<file path="config.mk">
export PLATFORM = ihp-sg13g2
export DESIGN_NAME = keypad_scanner
export DESIGN_NICKNAME = d
export VERILOG_FILES = /design/src/rtl/keypad_scanner.sv
export SDC_FILE = /design/constraint.sdc
export NUM_CORES = 1
export LEC_CHECK = 0
export BUFFER_PORTS_ARGS = -buffer_cell sg13g2_buf_2
export CORE_ASPECT_RATIO = 1.1
export CORE_MARGIN = 20
export CORE_UTILIZATION = 35
export DETAILED_ROUTE_END_ITERATION = 7
export PLACE_DENSITY = 0.53
export SETUP_SLACK_MARGIN = 0.3
export SYNTH_ARGS = -nofsm -noshare
export SYNTH_HDL_FRONTEND = slang
export SYNTH_SLANG_ARGS = --single-unit
</file>
<file path="constraint.sdc">
create_clock -name clk -period 3.08 [get_ports clk]
set_clock_uncertainty 0.1 [all_clocks]
set_input_delay 0.462 -clock clk [delete_from_list [all_inputs] [get_ports clk]]
set_output_delay 0.462 -clock clk [all_outputs]
set_load 0.1 [all_outputs]
</file>
<file path="src/rtl/keypad_scanner.sv">
// keypad_scanner: 4x4 matrix keypad scanner with scan-based press/release debounce.
// Single-key only: a scan showing two or more keys never yields a new key.
module keypad_scanner #(
    parameter int SCAN_DIV       = 100000,
    parameter int DEBOUNCE_SCANS = 4
) (
    input  logic       clk,
    input  logic       rst,
    output logic [3:0] col,
    input  logic [3:0] row,
    output logic [3:0] key_code,
    output logic       key_valid,
    output logic       key_held
);
    localparam int         DW = $clog2(SCAN_DIV);
    localparam logic [3:0] DB = 4'(DEBOUNCE_SCANS);

    typedef enum logic [1:0] {IDLE, DEBOUNCE, PRESSED, RELEASE} state_t;
    typedef enum logic [1:0] {NONE, SINGLE, MULTI} scan_t;

    logic [3:0]    row_s1_q, row_s2_q;
    logic [1:0]    col_idx_q, col_idx_d;
    logic [DW-1:0] dwell_q, dwell_d;
    logic [3:0]    col_q, col_d;
    logic [15:0]   hits_q, hits_d;
    state_t        state_q, state_d;
    logic [3:0]    cnt_q, cnt_d;
    logic [3:0]    cand_q, cand_d;
    logic [3:0]    key_code_q, key_code_d;
    logic          key_valid_q, key_valid_d;
    logic          key_held_q, key_held_d;

    logic          last, scan_done;
    logic [15:0]   cur_hits, scan_hits;
    logic [4:0]    nhit;
    logic [3:0]    code, cnt_inc;
    scan_t         cls;

    assign col       = col_q;
    assign key_code  = key_code_q;
    assign key_valid = key_valid_q;
    assign key_held  = key_held_q;

    // Column scan timing and per-scan hit accumulation, indexed {row, col}.
    always_comb begin
        last      = dwell_q == DW'(SCAN_DIV - 1);
        scan_done = last && col_idx_q == 2'd3;
        dwell_d   = last ? '0 : dwell_q + DW'(1);
        col_idx_d = last ? col_idx_q + 2'd1 : col_idx_q;
        col_d     = last ? ~(4'b0001 << col_idx_d) : col_q;
        cur_hits  = '0;
        for (int r = 0; r < 4; r++)
            cur_hits[r*4 + int'(col_idx_q)] = ~row_s2_q[r];
        scan_hits = hits_q | cur_hits;
        hits_d    = last ? (scan_done ? '0 : scan_hits) : hits_q;
        nhit      = '0;
        code      = '0;
        for (int i = 0; i < 16; i++)
            if (scan_hits[i]) begin
                nhit = nhit + 5'd1;
                code = 4'(i);
            end
        cls     = nhit == 5'd0 ? NONE : nhit == 5'd1 ? SINGLE : MULTI;
        cnt_inc = cnt_q == 4'hF ? cnt_q : cnt_q + 4'd1;
    end

    // Debounce state machine, advanced only on completed scans.
    always_comb begin
        state_d     = state_q;
        cnt_d       = cnt_q;
        cand_d      = cand_q;
        key_code_d  = key_code_q;
        key_valid_d = 1'b0;
        key_held_d  = key_held_q;
        if (scan_done) begin
            case (state_q)
                IDLE:
                    if (cls == SINGLE) begin
                        cand_d  = code;
                        cnt_d   = 4'd1;
                        state_d = DEBOUNCE;
                        if (DB == 4'd1) begin
                            state_d     = PRESSED;
                            key_code_d  = code;
                            key_valid_d = 1'b1;
                            key_held_d  = 1'b1;
                        end
                    end
                DEBOUNCE:
                    if (cls != SINGLE) begin
                        state_d = IDLE;
                        cnt_d   = '0;
                    end else if (code != cand_q) begin
                        cand_d = code;
                        cnt_d  = 4'd1;
                    end else begin
                        cnt_d = cnt_inc;
                        if (cnt_inc >= DB) begin
                            state_d     = PRESSED;
                            key_code_d  = cand_q;
                            key_valid_d = 1'b1;
                            key_held_d  = 1'b1;
                        end
                    end
                PRESSED:
                    if (cls == NONE) begin
                        cnt_d   = 4'd1;
                        state_d = RELEASE;
                        if (DB == 4'd1) begin
                            state_d    = IDLE;
                            cnt_d      = '0;
                            key_held_d = 1'b0;
                        end
                    end
                default:
                    if (cls == NONE) begin
                        cnt_d = cnt_inc;
                        if (cnt_inc >= DB) begin
                            state_d    = IDLE;
                            cnt_d      = '0;
                            key_held_d = 1'b0;
                        end
                    end else begin
                        state_d = PRESSED;
                        cnt_d   = '0;
                    end
            endcase
        end
    end

    always_ff @(posedge clk or negedge rst) begin
        if (!rst) begin
            row_s1_q    <= 4'hF;
            row_s2_q    <= 4'hF;
            col_idx_q   <= '0;
            dwell_q     <= '0;
            col_q       <= 4'b1110;
            hits_q      <= '0;
            state_q     <= IDLE;
            cnt_q       <= '0;
            cand_q      <= '0;
            key_code_q  <= '0;
            key_valid_q <= 1'b0;
            key_held_q  <= 1'b0;
        end else begin
            row_s1_q    <= row;
            row_s2_q    <= row_s1_q;
            col_idx_q   <= col_idx_d;
            dwell_q     <= dwell_d;
            col_q       <= col_d;
            hits_q      <= hits_d;
            state_q     <= state_d;
            cnt_q       <= cnt_d;
            cand_q      <= cand_d;
            key_code_q  <= key_code_d;
            key_valid_q <= key_valid_d;
            key_held_q  <= key_held_d;
        end
    end
endmodule

</file>
== Word level (Yosys, flattened, before mapping) ==
Cells that the tools add are included.

* Bits of input ports: 6
* Register bits: 63
* Output and inout port bits: 10

* Reduce and logical (&&, ||, !) cells: 16
* Bitwise gates (word level): 10
* Multiplexer cells: 78
* Shifts and indexed selects: 1
* $add $sub $neg: 21
* Equality and inequality tests: 17
* Magnitude comparators: 9

{| class="wikitable"
|+ Operators by type and width
! kind !! count
|-
| $mux W4 || 24
|-
| $add A5 B1 Y5 const B || 15
|-
| $mux W5 || 15
|-
| $bwmux W16 || 3
|-
| $mux W2 || 10
|-
| $add A17 B1 Y17 const B || 1
|-
| $eq A17 B17 Y1 const B || 1
|-
| $mux W17 || 1
|-
| $and A16 B4 Y16 || 1
|-
| $mux W1 || 16
|-
| $mux W16 || 1
|-
| $or A16 B16 Y16 || 1
|-
| $demux W1 S4 || 3
|-
| $pmux W4 S3 || 1
|-
| $reduce_and A6 Y1 || 2
|-
| $add A4 B2 Y5 const A || 2
|-
| $ge A5 B1 Y1 const B || 2
|-
| $lt A5 B5 Y1 const B || 2
|-
| $ne A2 B2 Y1 const B || 5
|-
| $reduce_and A5 Y1 || 2
|-
| $pmux W4 S2 || 1
|-
| $not A1 Y1 || 7
|-
| $ne A3 B3 Y1 const B || 2
|-
| $pmux W2 S3 || 1
|-
| other kinds (25) || 33
|}

== Depth between registers and ports, before layout ==
Gate-level depths: netlist (run 1).

* Word-level depth: 47
* Depth in mapped cells: 19
* Mapped depth without buffers: 14

== Worst setup path after synthesis (run 1) ==
Ideal clock, no wire load.

* Path kind: reg-to-reg
* Start: register col_idx_q[1]
* End: register key_code_q[0], in the netlist key_code[0]
* Required time: 2.856 ns
* Setup time: 0.124 ns
* Path slack: 0.316 ns
* Stages on the path, launching flop included: 19
* Buffers on the path: 4
* Clock period less this slack: 2.764 ns
* Arrival time: 2.540 ns
* Cells stage by stage: dfrbpq_1 > buf_8 > buf_8 > o21ai_1 > o21ai_1 > nand4_1 > xnor2_1 > mux2_1 > buf_4 > nor2_2 > mux2_2 > xnor2_1 > xnor2_1 > mux2_1 > mux2_2 > nor3_2 > nand3_1 > buf_4 > mux2_1

* Longest elaborated chain between the ends: 46
* Elaborated cells on any way between the ends: 85
* Those cells by class: add/sub (18); order compare (8); eq/ne (4); mux (44); bitwise (4); reduce/logical (7)

{| class="wikitable"
|+ RTL lines
! what !! line !! text
|-
| from (decl) || 22 || <nowiki>logic [1:0] col_idx_q, col_idx_d;</nowiki>
|-
| from (signal assigned) || 148 || <nowiki>col_idx_q <= col_idx_d;</nowiki>
|-
| $add A3 B2 Y4 (tied with other cells) || 53 || <nowiki>cur_hits[r*4 + int'(col_idx_q)] = ~row_s2_q[r];</nowiki>
|-
| $lt A4 B5 Y1 (implied by the code) (tied with other cells) || 53 ||
|-
| $logic_and A1 B1 Y1 (implied by the code) or $mux W1 (tied branches) || 53 ||
|-
| $mux W1 (implied by the code) or $demux W1 S2 (tied branches) || 53 ||
|-
| $demux W1 S4 or $and A16 B4 Y16 (tied branches) || - ||
|-
| $bwmux W16 (3 in series) || 53 ||
|-
| $or A16 B16 Y16 || 54 || <nowiki>scan_hits = hits_q | cur_hits;</nowiki>
|-
| $mux W1 || 59 || <nowiki>if (scan_hits[i]) begin</nowiki>
|-
| [27 not listed] || - ||
|-
| $mux W5 || 59 ||
|-
| $add A5 B1 Y5 || 60 || <nowiki>nhit = nhit + 5'd1;</nowiki>
|-
| $mux W5 || 59 ||
|-
| $eq A5 B1 Y1 || 63 || <nowiki>cls = nhit == 5'd0 ? NONE : nhit == 5'd1 ? SINGLE : MULTI;</nowiki>
|-
| $mux W2 (2 in series) || 63 ||
|-
| $ne A2 B1 Y1 || 90 || <nowiki>if (cls != SINGLE) begin</nowiki>
|-
| $not A1 Y1 (no line) || - ||
|-
| $reduce_and A5 Y1 (no line) * || - ||
|-
| to (signal assigned) || 155 || <nowiki>key_code_q <= key_code_d;</nowiki>
|-
| to (decl) || 29 || <nowiki>logic [3:0] key_code_q, key_code_d;</nowiki>
|}

Every way passes the cells marked *; elsewhere a longest branch is shown, timed or not.
A chain may end at the register's enable or synchronous reset.

== Worst setup path after layout (run 1) ==
* Start: register row_s2_q[0]
* End: register state_q[1]

* Longest elaborated chain between the ends: 43
* Elaborated cells on any way between the ends: 69
* Those cells by class: add/sub (15); eq/ne (9); mux (39); bitwise (3); reduce/logical (3)

{| class="wikitable"
|+ RTL lines
! what !! line !! text
|-
| from (decl) || 21 || <nowiki>logic [3:0] row_s1_q, row_s2_q;</nowiki>
|-
| from (signal assigned) || 147 || <nowiki>row_s2_q <= row_s1_q;</nowiki>
|-
| $not A1 Y1 * || 53 ||
|-
| $and A16 B4 Y16 (no line) * || - ||
|-
| $bwmux W16 * (3 in series) || 53 ||
|-
| $or A16 B16 Y16 * || 54 ||
|-
| $mux W1 || 59 ||
|-
| $add A5 B1 Y5 || 60 ||
|-
| $mux W5 || 59 ||
|-
| $add A5 B1 Y5 || 60 ||
|-
| [24 not listed] || - ||
|-
| $mux W5 || 59 ||
|-
| $add A5 B1 Y5 || 60 ||
|-
| $mux W5 || 59 ||
|-
| $eq A5 B1 Y1 || 63 ||
|-
| $mux W2 (2 in series) || 63 ||
|-
| $ne A2 B1 Y1 (tied with other cells) || 90 ||
|-
| $ne A3 B3 Y1 (no line) (tied with other cells) || - ||
|-
| $reduce_and A6 Y1 (no line) or $pmux W2 S3 (tied branches) || - ||
|-
| to (signal assigned) || 152 || <nowiki>state_q <= state_d;</nowiki>
|-
| to (decl) || 26 || <nowiki>state_t state_q, state_d;</nowiki>
|}

Marked as above.

==> results of run 1 <==
[worst max-delay path by stage]
stage,start,end,slack (ns)
CTS,col_idx_q[0]$_DFF_PN0_,cand_q[2]$_DFFE_PN0P_,0.26
global placement,hits_q[0]$_DFFE_PN0P_,key_code[0]$_DFFE_PN0P_,0.09
detailed placement,col_idx_q[1]$_DFF_PN0_,key_code[2]$_DFFE_PN0P_,0.06
global route,col_idx_q[0]$_DFF_PN0_,cnt_q[3]$_DFFE_PN0P_,-0.03
finish,row_s2_q[0]$_DFF_PN1_,state_q[1]$_DFFE_PN0P_,0.20
floorplan,col_idx_q[1]$_DFF_PN0_,key_code[0]$_DFFE_PN0P_,0.32
[per-layer routing]
| layer | up-vias | share of wire (%) | global-route usage, % |
|---|---|---|---|
| Metal3 | 150 | 42 | 9.381 |
| Metal1 | 2207 | - | - |
| Metal2 | 2018 | 54 | 16.30 |
| Metal5 | - | 0.31 | 0 |
| Metal4 | 4 | 4.4 | 0 |
[kinds of logic (layout without fill, tap and decap cells)]
| group | Yosys count | in the layout | share of synthesized area [%] |
|---|---|---|---|
| AND/OR/NAND/NOR | 252 | 252 | 27.78 |
| XOR/XNOR | 33 | 33 | 5.788 |
| flip-flops | 63 | 63 | 37.30 |
| AO/OA/AOI/OAI | 127 | 127 | 15.74 |
| buffers and inverters | 75 | 164 | 8.310 |
| multiplexers | 23 | 23 | 5.087 |
[power by group]
group	switching, mW	internal [mW]
Combinational	0.0700	0.0553
Sequential	0.00302	1.10
Clock	0.295	0.777
[area by class of cell]
type	instances	area share (%)
clock inverters	1	0.05602
repair buffers	121	11.45
multi-input cells	435	47.51
flip-flops and latches	63	31.86
inverters	25	1.419
clock buffers	17	7.712
[timing repair]
item | 4_1_cts | 5_1_grt
endpoints found under the hold margin | 0 | 0
resized for setup | 44 | 6
pin swaps | 25 | 24
setup buffers | 37 | 9
hold buffers | 0 | 0
endpoints found under the setup margin | 16 | 16
[cells in the mapped netlist, drive strengths merged]
cell type | count | area [um^2]
a21o | 17 | 215.9
nand2b | 16 | 145.2
xnor2 | 23 | 333.8
inv | 25 | 137.9
or2 | 6 | 54.43
and2 | 26 | 235.9
a221oi | 14 | 203.2
buf | 50 | 549.8
a21oi | 54 | 489.9
or3 | 5 | 63.50
o21ai | 35 | 317.5
and4 | 7 | 101.6
nand2 | 46 | 348.4
nor2b | 12 | 112.5
nor2 | 54 | 399.2
mux2 | 23 | 420.9
nand3 | 23 | 208.7
xor2 | 10 | 145.2
a22oi | 7 | 75.94
nor4 | 14 | 163.3
nand3b | 8 | 101.6
dfrbpq | 63 | 3086
and3 | 5 | 63.50
nor3 | 24 | 225.0
nand4 | 3 | 32.66
or4 | 3 | 43.55
[worst max-delay path, delay by kind of cell, from the launching register on]
kind                   cells  cell delay (ns)
multiplexers               1             0.16
AO/OA/AOI/OAI              6             0.74
flip-flops                 1             0.20
AND/OR/NAND/NOR            7             0.65
buffers and inverters     10             0.90
[through the flow]
step | hold slack [ns] | setup slack [ns] | instances
after floorplan | 0.08358 | 0.3157 | 573
after global placement | 0.08479 | 0.08657 | 598
after detailed placement | 0.08422 | 0.06047 | 598
after CTS | 0.09519 | 0.2647 | 653
after global routing | 0.08438 | -0.03179 | 662
final | 0.08997 | 0.2003 | 662
[sequential cells by signal (all words and copies together) (netlist names)]
signal	count
key_valid	1
key_held	1
hits_q	16
state_q	2
cnt_q	4
cand_q	4
key_code	4
col	4
row_s2_q	4
col_idx_q	2
dwell_q	17
row_s1_q	4
==> out/metrics.yaml, run 1 <==
sta:
  rsz0062_at_grt: "yes"
  drv_fanout: 1
  slew_violations: 0
  layout_min_cycle_time_ns: 2.880
  worst_pin_slew_ns: 0.3309
  max_freq_ghz: 0.3473
  post-route-period-util_pct: 93.50
  finalSetupViolations: 0
  finalSetupTns_ns: 0
  final_hold_viol_count: 0
  relSlewSlack_pct: 86.80
setup_path:
  r2r_start: "row_s2_q[0]$_DFF_PN1_"
  endpoint_kind: "flip-flop"
  r2r-end: "state_q[1]$_DFFE_PN0P_"
  critPathKind: "flip-flop to flip-flop"
  crit_chain: "nor2b_2 > buf_1 > and2_1 > a221oi_1 > buf_2 > buf_2 > nand2_2 > a221oi_1 > buf_2 > or3_1 > a21o_1 > buf_1 > a221oi_1 > buf_1 > nor3_2 > o21ai_1 > mux2_2 > nor3_2 > buf_1 > buf_1 > buf_1 > buf_1 > a21oi_1 > nor2_1"
  r2r_slack_ns: 0.20
  r2r_cells: 24
  cp.arrival_ns: 2.96
  crit_required_ns: 3.16
  startpoint_type: "flip-flop"
  cp_slowest_stage_delay_ns: 0.20
  slowest_stage: "dfrbpq_2"
  path_max_fanout: 4
  path_common_cell: "buf_1"
pwr:
  vdd_drop_max_uv: 7463
  p_leak_nw: 871.4
  p_total_mw: 2.306
  powerDensity_mw_per_mm2: 237.3
floorplan:
  die_h_um: 201.3
  core_mm2: 0.02269
  die_x_um: 186.6
  dieArea_mm2: 0.03756
  tap_cells: 0
  std_cell_rows: 41
  initial_utilization_pct: 36.47
  ioPinCount: 16
cts:
  insertion_delay_ns: 0.30
  cts_max_level: 4
  cts_tree: "built"
  clock_sinks: 63
  numCtsBuffers: 17
  clockBufferDepth: 2
  clockRootBuffer: "buf_8"
  clkSlewWorstSetupHoldPaths_ns: 0.03
layout:
  multi_input_area_mm2: 0.004616
  area_growth_pct: 17.41
  nNetsFinal: 669
  stdcell_area_mm2: 0.009716
  fin_util_pct: 42.82
  diodes: 0
  num-fill-cells: 1390
  drive_gt1_share_pct: 15.26
  layout_commonest_cell: "buf_1"
  final_cell_mix: "74 x buf_1, 58 x dfrbpq_1, 51 x nor2_1, 51 x a21oi_1, 41 x nand2_1"
  seq_area_mm2: 0.003095
synthesis:
  ys_types: 36
  synth_seq_cells: 63
  ys_seq_area_share_pct: 37.30
  synth.avg_cell_area_um2: 14.44
  yosys_warnings: 1
  syn_inst: 573
  syn_area_mm2: 0.008275
  syn_nets: 579
global_route:
  grt_pass1_vias: 4247
  grt_pass1_wl_um: 26720
  track_usage_pct: 6.232
  grt_max_degree: 17
  antenna_found_initial: 0
  gr-total-overflow: 0
detailed_routing:
  route.metal3.wl_um: 6923
  first_pass_iters: 4
  wl_per_cell_um: 25.04
  routed_via_density: 6.615
  drc_errors: 0
  finalWirelength_um: 16580
  dr_wl_metal4_um: 726
  drtIter0Drc: 280
  num_vias: 4379
  ant_nets: 0
  metal2_length_um: 8873
placed_design:
  place_congestion: 0.4900
  io_buffers: 15
  dpl_cell_area_mm2: 0.008372
  hpwlAfterDp_um: 12310
hold_path:
  hp-class: "flip-flop to flip-flop"
  hold_depth: 0
  min_from: "row_s1_q[0]$_DFF_PN1_"
  min_to: "row_s2_q[0]$_DFF_PN1_"
status:
  status: "complete, but fails checks"
  violations: "fanout limit"
run:
  maxCapViolCount: 0
Power figures use the tool's default switching activity.
==> run 2: changes to the inputs <==
--- a/config.mk
+++ b/config.mk
@@ -6,11 +6,13 @@
 export NUM_CORES = 1
 export LEC_CHECK = 0
 export BUFFER_PORTS_ARGS = -buffer_cell sg13g2_buf_2
+export CELL_PAD_IN_SITES_DETAIL_PLACEMENT = 1
+export CELL_PAD_IN_SITES_GLOBAL_PLACEMENT = 1
 export CORE_ASPECT_RATIO = 1.1
 export CORE_MARGIN = 20
 export CORE_UTILIZATION = 35
 export DETAILED_ROUTE_END_ITERATION = 7
-export PLACE_DENSITY = 0.53
+export PLACE_DENSITY = 0.64
 export SETUP_SLACK_MARGIN = 0.3
 export SYNTH_ARGS = -nofsm -noshare
 export SYNTH_HDL_FRONTEND = slang
==> constraint.sdc (replaced) <==
create_clock -name clk -period 3.7 [get_ports clk]
set_clock_uncertainty 0.1 [all_clocks]
set_input_delay 0.555 -clock clk [delete_from_list [all_inputs] [get_ports clk]]
set_output_delay 0.555 -clock clk [all_outputs]
set_load 0.1 [all_outputs]
==> out/metrics.yaml, run 2 (synthesis gave the netlist of run 1 again) <==
floorplan:
  die_h_um: 201.3
  core_mm2: 0.02269
  std_cell_rows: 41
  dieArea_mm2: 0.03756
  initial_utilization_pct: 36.47
  ioPinCount: 16
  die_x_um: 186.6
  tap_cells: 0
layout:
  drive_gt1_share_pct: 8.814
  final_cell_mix: "63 x dfrbpq_1, 57 x buf_1, 54 x a21oi_1"
  top_register: "dwell_q"
  nNetsFinal: 631
  largest_register_ffs: 17
  num-fill-cells: 1626
  stdcell_area_mm2: 0.009141
  largestRegisters: "dwell_q x17, hits_q x16"
  diodes: 0
  layout_commonest_cell: "dfrbpq_1"
  area_growth_pct: 10.46
detailed_routing:
  wl_per_cell_um: 27.85
  finalWirelength_um: 17380
  drc_errors: 0
  routed_via_density: 6.623
  ant_nets: 0
  metal2_length_um: 9540
  first_pass_iters: 4
  route.metal3.wl_um: 7601
  drtIter0Drc: 260
  dr_wl_metal4_um: 236
  num_vias: 4133
setup_path:
  crit_required_ns: 3.78
  startpoint_type: "flip-flop"
  endpoint_kind: "flip-flop"
  cp.arrival_ns: 3.24
  cp_slowest_stage_delay_ns: 0.29
  path_common_cell: "o21ai_1"
  crit_chain: "buf_2 > o21ai_1 > o21ai_1 > nand4_1 > xnor2_1 > buf_2 > mux2_1 > buf_1 > and4_1 > nor4_1 > a221oi_1 > nor3_1 > o21ai_1 > mux2_2 > nor3_2 > nand3b_1 > buf_4 > mux2_1"
  slowest_stage: "dfrbpq_1"
  critPathKind: "flip-flop to flip-flop"
  path_max_fanout: 7
sta:
  finalSetupViolations: 0
  post-route-period-util_pct: 85.53
  final_hold_viol_count: 0
  finalSetupTns_ns: 0
  fin_ws_ns: 0.5356
  relSlewSlack_pct: 84.20
  slew_violations: 0
  max_freq_ghz: 0.3160
  worst_pin_slew_ns: 0.3963
  layout_min_cycle_time_ns: 3.164
  drv_fanout: 1
  rsz0062_at_grt: "no"
pwr:
  vdd_drop_max_uv: 11080
  p_leak_nw: 837.4
  switchingPower_mw: 0.3137
  switching_share_pct: 16.37
  power_frac_seq_pct: 48.1
  power_frac_clock_pct: 47.2
  powerDensity_mw_per_mm2: 209.7
  pwr-share-comb_pct: 4.8
  intPower_mw: 1.602
status:
  violations: "fanout limit"
  status: "complete, but fails checks"
cts:
  cts_max_level: 4
  numCtsBuffers: 17
  insertion_delay_ns: 0.30
  clock_sinks: 63
  clockBufferDepth: 2
  cts_tree: "built"
  clockRootBuffer: "buf_8"
  clkSlewWorstSetupHoldPaths_ns: 0.03
placed_design:
  dpl_cell_area_mm2: 0.008221
  io_buffers: 15
  place_congestion: 0.4903
  dp_slack_ns: 0.2532
  hpwlAfterDp_um: 13380
run:
  maxCapViolCount: 0
hold_path:
  hp-class: "flip-flop to flip-flop"
global_route:
  grt_max_degree: 17
  antenna_found_initial: 0
  grt_pass1_wl_um: 27810
  grt_pass1_vias: 4302
  track_usage_pct: 6.544
  gr-total-overflow: 0
[run 2: final timing paths]
path / startpoint / endpoint / slack, ns / cells past startpoint
max reg2reg: col_idx_q[0]$_DFF_PN0_ / cand_q[2]$_DFFE_PN0P_ / 0.54 / 18
min: row_s1_q[3]$_DFF_PN1_ / row_s2_q[3]$_DFF_PN1_ / 0.09 / 0
max in group asynchronous: rst / dwell_q[8]$_DFF_PN0_ / 2.25 / 4
min in group asynchronous: rst / key_code[1]$_DFFE_PN0P_ / 0.41 / 1
min reg2reg: row_s1_q[3]$_DFF_PN1_ / row_s2_q[3]$_DFF_PN1_ / 0.09 / 0
max: col_idx_q[0]$_DFF_PN0_ / cand_q[2]$_DFFE_PN0P_ / 0.54 / 18
[run 2: final cells by class]
| cell class | instances | area [um^2] | share of cell area (%) |
|---|---|---|---|
| clock inverters | 1 | 5.443 | 0.05955 |
| repair buffers | 83 | 660.4 | 7.225 |
| flip-flops and latches | 63 | 3086 | 33.76 |
| clock buffers | 17 | 749.3 | 8.198 |
| inverters | 25 | 137.9 | 1.509 |
| multi-input cells | 435 | 4502 | 49.25 |
[run 2: timing repair]
action	in CTS	in global routing
resized for setup	0	3
setup buffers	5	14
pin swaps	4	6
hold buffers	0	0
endpoints found under the setup margin	10	16
[run 2: power by group through the flow]
stage	sequential (mW)	clock [mW]	combinational (mW)
2_1_floorplan	0.928	0	0.0624
3_3_place_gp	0.929	0	0.0820
3_5_place_dp	0.929	0	0.0847
4_1_cts	0.921	0.922	0.0860
5_1_grt	0.921	0.950	0.101
6_report	0.921	0.904	0.0912
[run 2: stage by stage]
stage	util, %	total power [mW]	hold slack (ns)	std cells
2_1_floorplan	-	0.9900	0.08358	573
5_1_grt	40.29	1.972	0.08049	624
3_3_place_gp	36.23	1.011	0.08593	587
4_1_cts	39.79	1.929	0.09592	610
6_report	40.29	1.916	0.08926	624
3_5_place_dp	36.23	1.014	0.08740	587
[run 2: layer usage]
| layer | up-vias | GRT usage (%) | share of wire [%] |
|---|---|---|---|
| Metal2 | 1949 | 16.55 | 55 |
| Metal5 | - | 0 | 0 |
| Metal1 | 2130 | - | - |
| Metal4 | 0 | 0 | 1.4 |
| Metal3 | 54 | 10.29 | 44 |
[run 2: critical path, delay by kind of cell, from the launching register on]
kind	cells	cell delay [ns]
buffers and inverters	4	0.57
DFF	1	0.29
AOI/OAI and AO/OA	4	0.43
xor gates and xnor gates	1	0.12
and+or+nand+nor	6	0.96
muxes	3	0.58
==> run 3: changes to the inputs <==
--- a/config.mk
+++ b/config.mk
@@ -13,6 +13,7 @@
 export CORE_UTILIZATION = 35
 export DETAILED_ROUTE_END_ITERATION = 7
 export PLACE_DENSITY = 0.64
+export REMOVE_ABC_BUFFERS = 1
 export SETUP_SLACK_MARGIN = 0.3
 export SYNTH_ARGS = -nofsm -noshare
 export SYNTH_HDL_FRONTEND = slang
==> out/metrics.yaml, run 3 (synthesis gave the netlist of run 1 again) <==
status:
  status: "complete, but fails checks"
  violations: "fanout limit"
detailed_routing:
  ant_nets: 0
  num_vias: 4063
  wl_per_cell_um: 26.40
  drtIter0Drc: 186
  routed_via_density: 6.628
  first_pass_iters: 4
  finalWirelength_um: 16190
  drc_errors: 0
cts:
  clockRootBuffer: "buf_8"
  cts_tree: "built"
  cts_max_level: 4
  clkSlewWorstSetupHoldPaths_ns: 0.03
  insertion_delay_ns: 0.29
  cts.repair.resized: 0
  clock_sinks: 63
  clockBufferDepth: 2
  numCtsBuffers: 17
placed_design:
  dp_slack_ns: 0.2261
  dp_cells: 584
  io_buffers: 15
  place_congestion: 0.4704
  hpwlAfterDp_um: 12760
pwr:
  power_frac_clock_pct: 47.0
  p_leak_nw: 841.9
  intPower_mw: 1.598
  switching_share_pct: 15.69
  powerDensity_mw_per_mm2: 209.7
  vdd_drop_max_uv: 5543
  power_frac_seq_pct: 48.6
  switchingPower_mw: 0.2975
  pwr-share-comb_pct: 4.5
sta:
  layout_min_cycle_time_ns: 3.147
  worst_pin_slew_ns: 0.3619
  finalSetupTns_ns: 0
  finalSetupViolations: 0
  rsz0062_at_grt: "no"
  fin_ws_ns: 0.5526
  relSlewSlack_pct: 85.57
  slew_violations: 0
  post-route-period-util_pct: 85.07
  drv_fanout: 1
  max_freq_ghz: 0.3177
  final_hold_viol_count: 0
  whs_ns: 0.09295
hold_path:
  hp-class: "flip-flop to flip-flop"
layout:
  seq_area_mm2: 0.003086
  area_growth_pct: 9.296
  num-fill-cells: 1624
  largestRegisters: "dwell_q x17, hits_q x16"
  final_cell_mix: "63 x dfrbpq_1, 54 x a21oi_1, 52 x nor2_1, 52 x buf_1, 42 x nand2_1"
  layout_commonest_cell: "dfrbpq_1"
  drive_gt1_share_pct: 7.993
  top_register: "dwell_q"
  layoutNonFillerInstCount: 613
  nNetsFinal: 620
  fin_util_pct: 39.86
  largest_register_ffs: 17
  multi_input_area_mm2: 0.004502
  diodes: 0
floorplan:
  dieArea_mm2: 0.03756
  tap_cells: 0
  std_cell_rows: 41
  die_x_um: 186.6
  die_h_um: 201.3
  ioPinCount: 16
  initial_utilization_pct: 36.47
  core_mm2: 0.02269
setup_path:
  startpoint_type: "flip-flop"
  endpoint_kind: "flip-flop"
  cp.arrival_ns: 3.22
  cp_slowest_stage_delay_ns: 0.26
  crit_required_ns: 3.78
  crit_chain: "buf_1 > mux2_1 > nor4_1 > a221oi_1 > buf_1 > a21o_1 > mux2_1 > buf_1 > a21oi_1 > nor4_2 > buf_1 > nand2b_1 > a21oi_1 > mux2_1 > mux2_2 > nor3_2 > nand3_1 > buf_2 > mux2_1"
  critPathKind: "flip-flop to flip-flop"
  path_max_fanout: 7
  slowest_stage: "dfrbpq_1"
global_route:
  grt_max_degree: 17
  antenna_found_initial: 0
  grt_pass1_vias: 4317
  grt_pass1_wl_um: 26640
  gr-total-overflow: 0
  track_usage_pct: 6.041
run:
  maxCapViolCount: 0
run 3: repair_timing:
item,CTS,global route
endpoints found under the setup margin,10,15
setup buffers,5,6
pin swaps,3,3
hold endpoints to repair,0,0
hold buffers,0,0
run 3: layout make-up:
type                       instances  area share (%)
sequential                        63           34.12
inverter                          25           1.525
timing repair buffer              72           6.239
clock inverter                     1         0.06018
clock buffer                      17           8.285
multi-input combinational        435           49.77
run 3: worst paths after layout:
path	start	cells past startpoint	slack (ns)	endpoint
worst min-delay path	row_s1_q[2]$_DFF_PN1_	0	0.09	row_s2_q[2]$_DFF_PN1_
min in group asynchronous	rst	1	0.41	row_s1_q[1]$_DFF_PN1_
worst max-delay path	hits_q[0]$_DFFE_PN0P_	19	0.55	key_code[0]$_DFFE_PN0P_
max in group asynchronous	rst	4	2.39	cnt_q[2]$_DFFE_PN0P_
worst max register to register	hits_q[0]$_DFFE_PN0P_	19	0.55	key_code[0]$_DFFE_PN0P_
worst min register to register	row_s1_q[2]$_DFF_PN1_	0	0.09	row_s2_q[2]$_DFF_PN1_
run 3: critical path: cells and delay by family, from the launching register on:
kind | cells | cell delay, ns
multiplexers | 5 | 0.76
flip-flops | 1 | 0.26
AO/OA/AOI/OAI | 4 | 0.49
buffers and inverters | 5 | 0.78
AND/OR/NAND/NOR | 5 | 0.65
run 3: power by group through the flow:
stage / Combinational (mW) / Clock, mW / Sequential [mW]
3_3_place_gp: 0.0800 / 0 / 0.929
4_1_cts: 0.0831 / 0.904 / 0.921
2_1_floorplan: 0.0523 / 0 / 0.931
3_5_place_dp: 0.0827 / 0 / 0.929
5_1_grt: 0.0937 / 0.931 / 0.921
6_report: 0.0847 / 0.891 / 0.921
run 3: per-stage QoR:
step                area, um^2  power (mW)
floorplan                 7726      0.9829
global placement          8199       1.009
detailed placement        8199       1.012
CTS                       8992       1.909
global route              9045       1.946
finish                    9045       1.896
run 3: metal layers:
metal,wire length [um],global-route usage [%],vias to the layer above
Metal5,0,0,-
Metal4,247,0.03606,0
Metal3,6821,9.175,59
Metal2,9117,15.66,1898
Metal1,-,-,2106
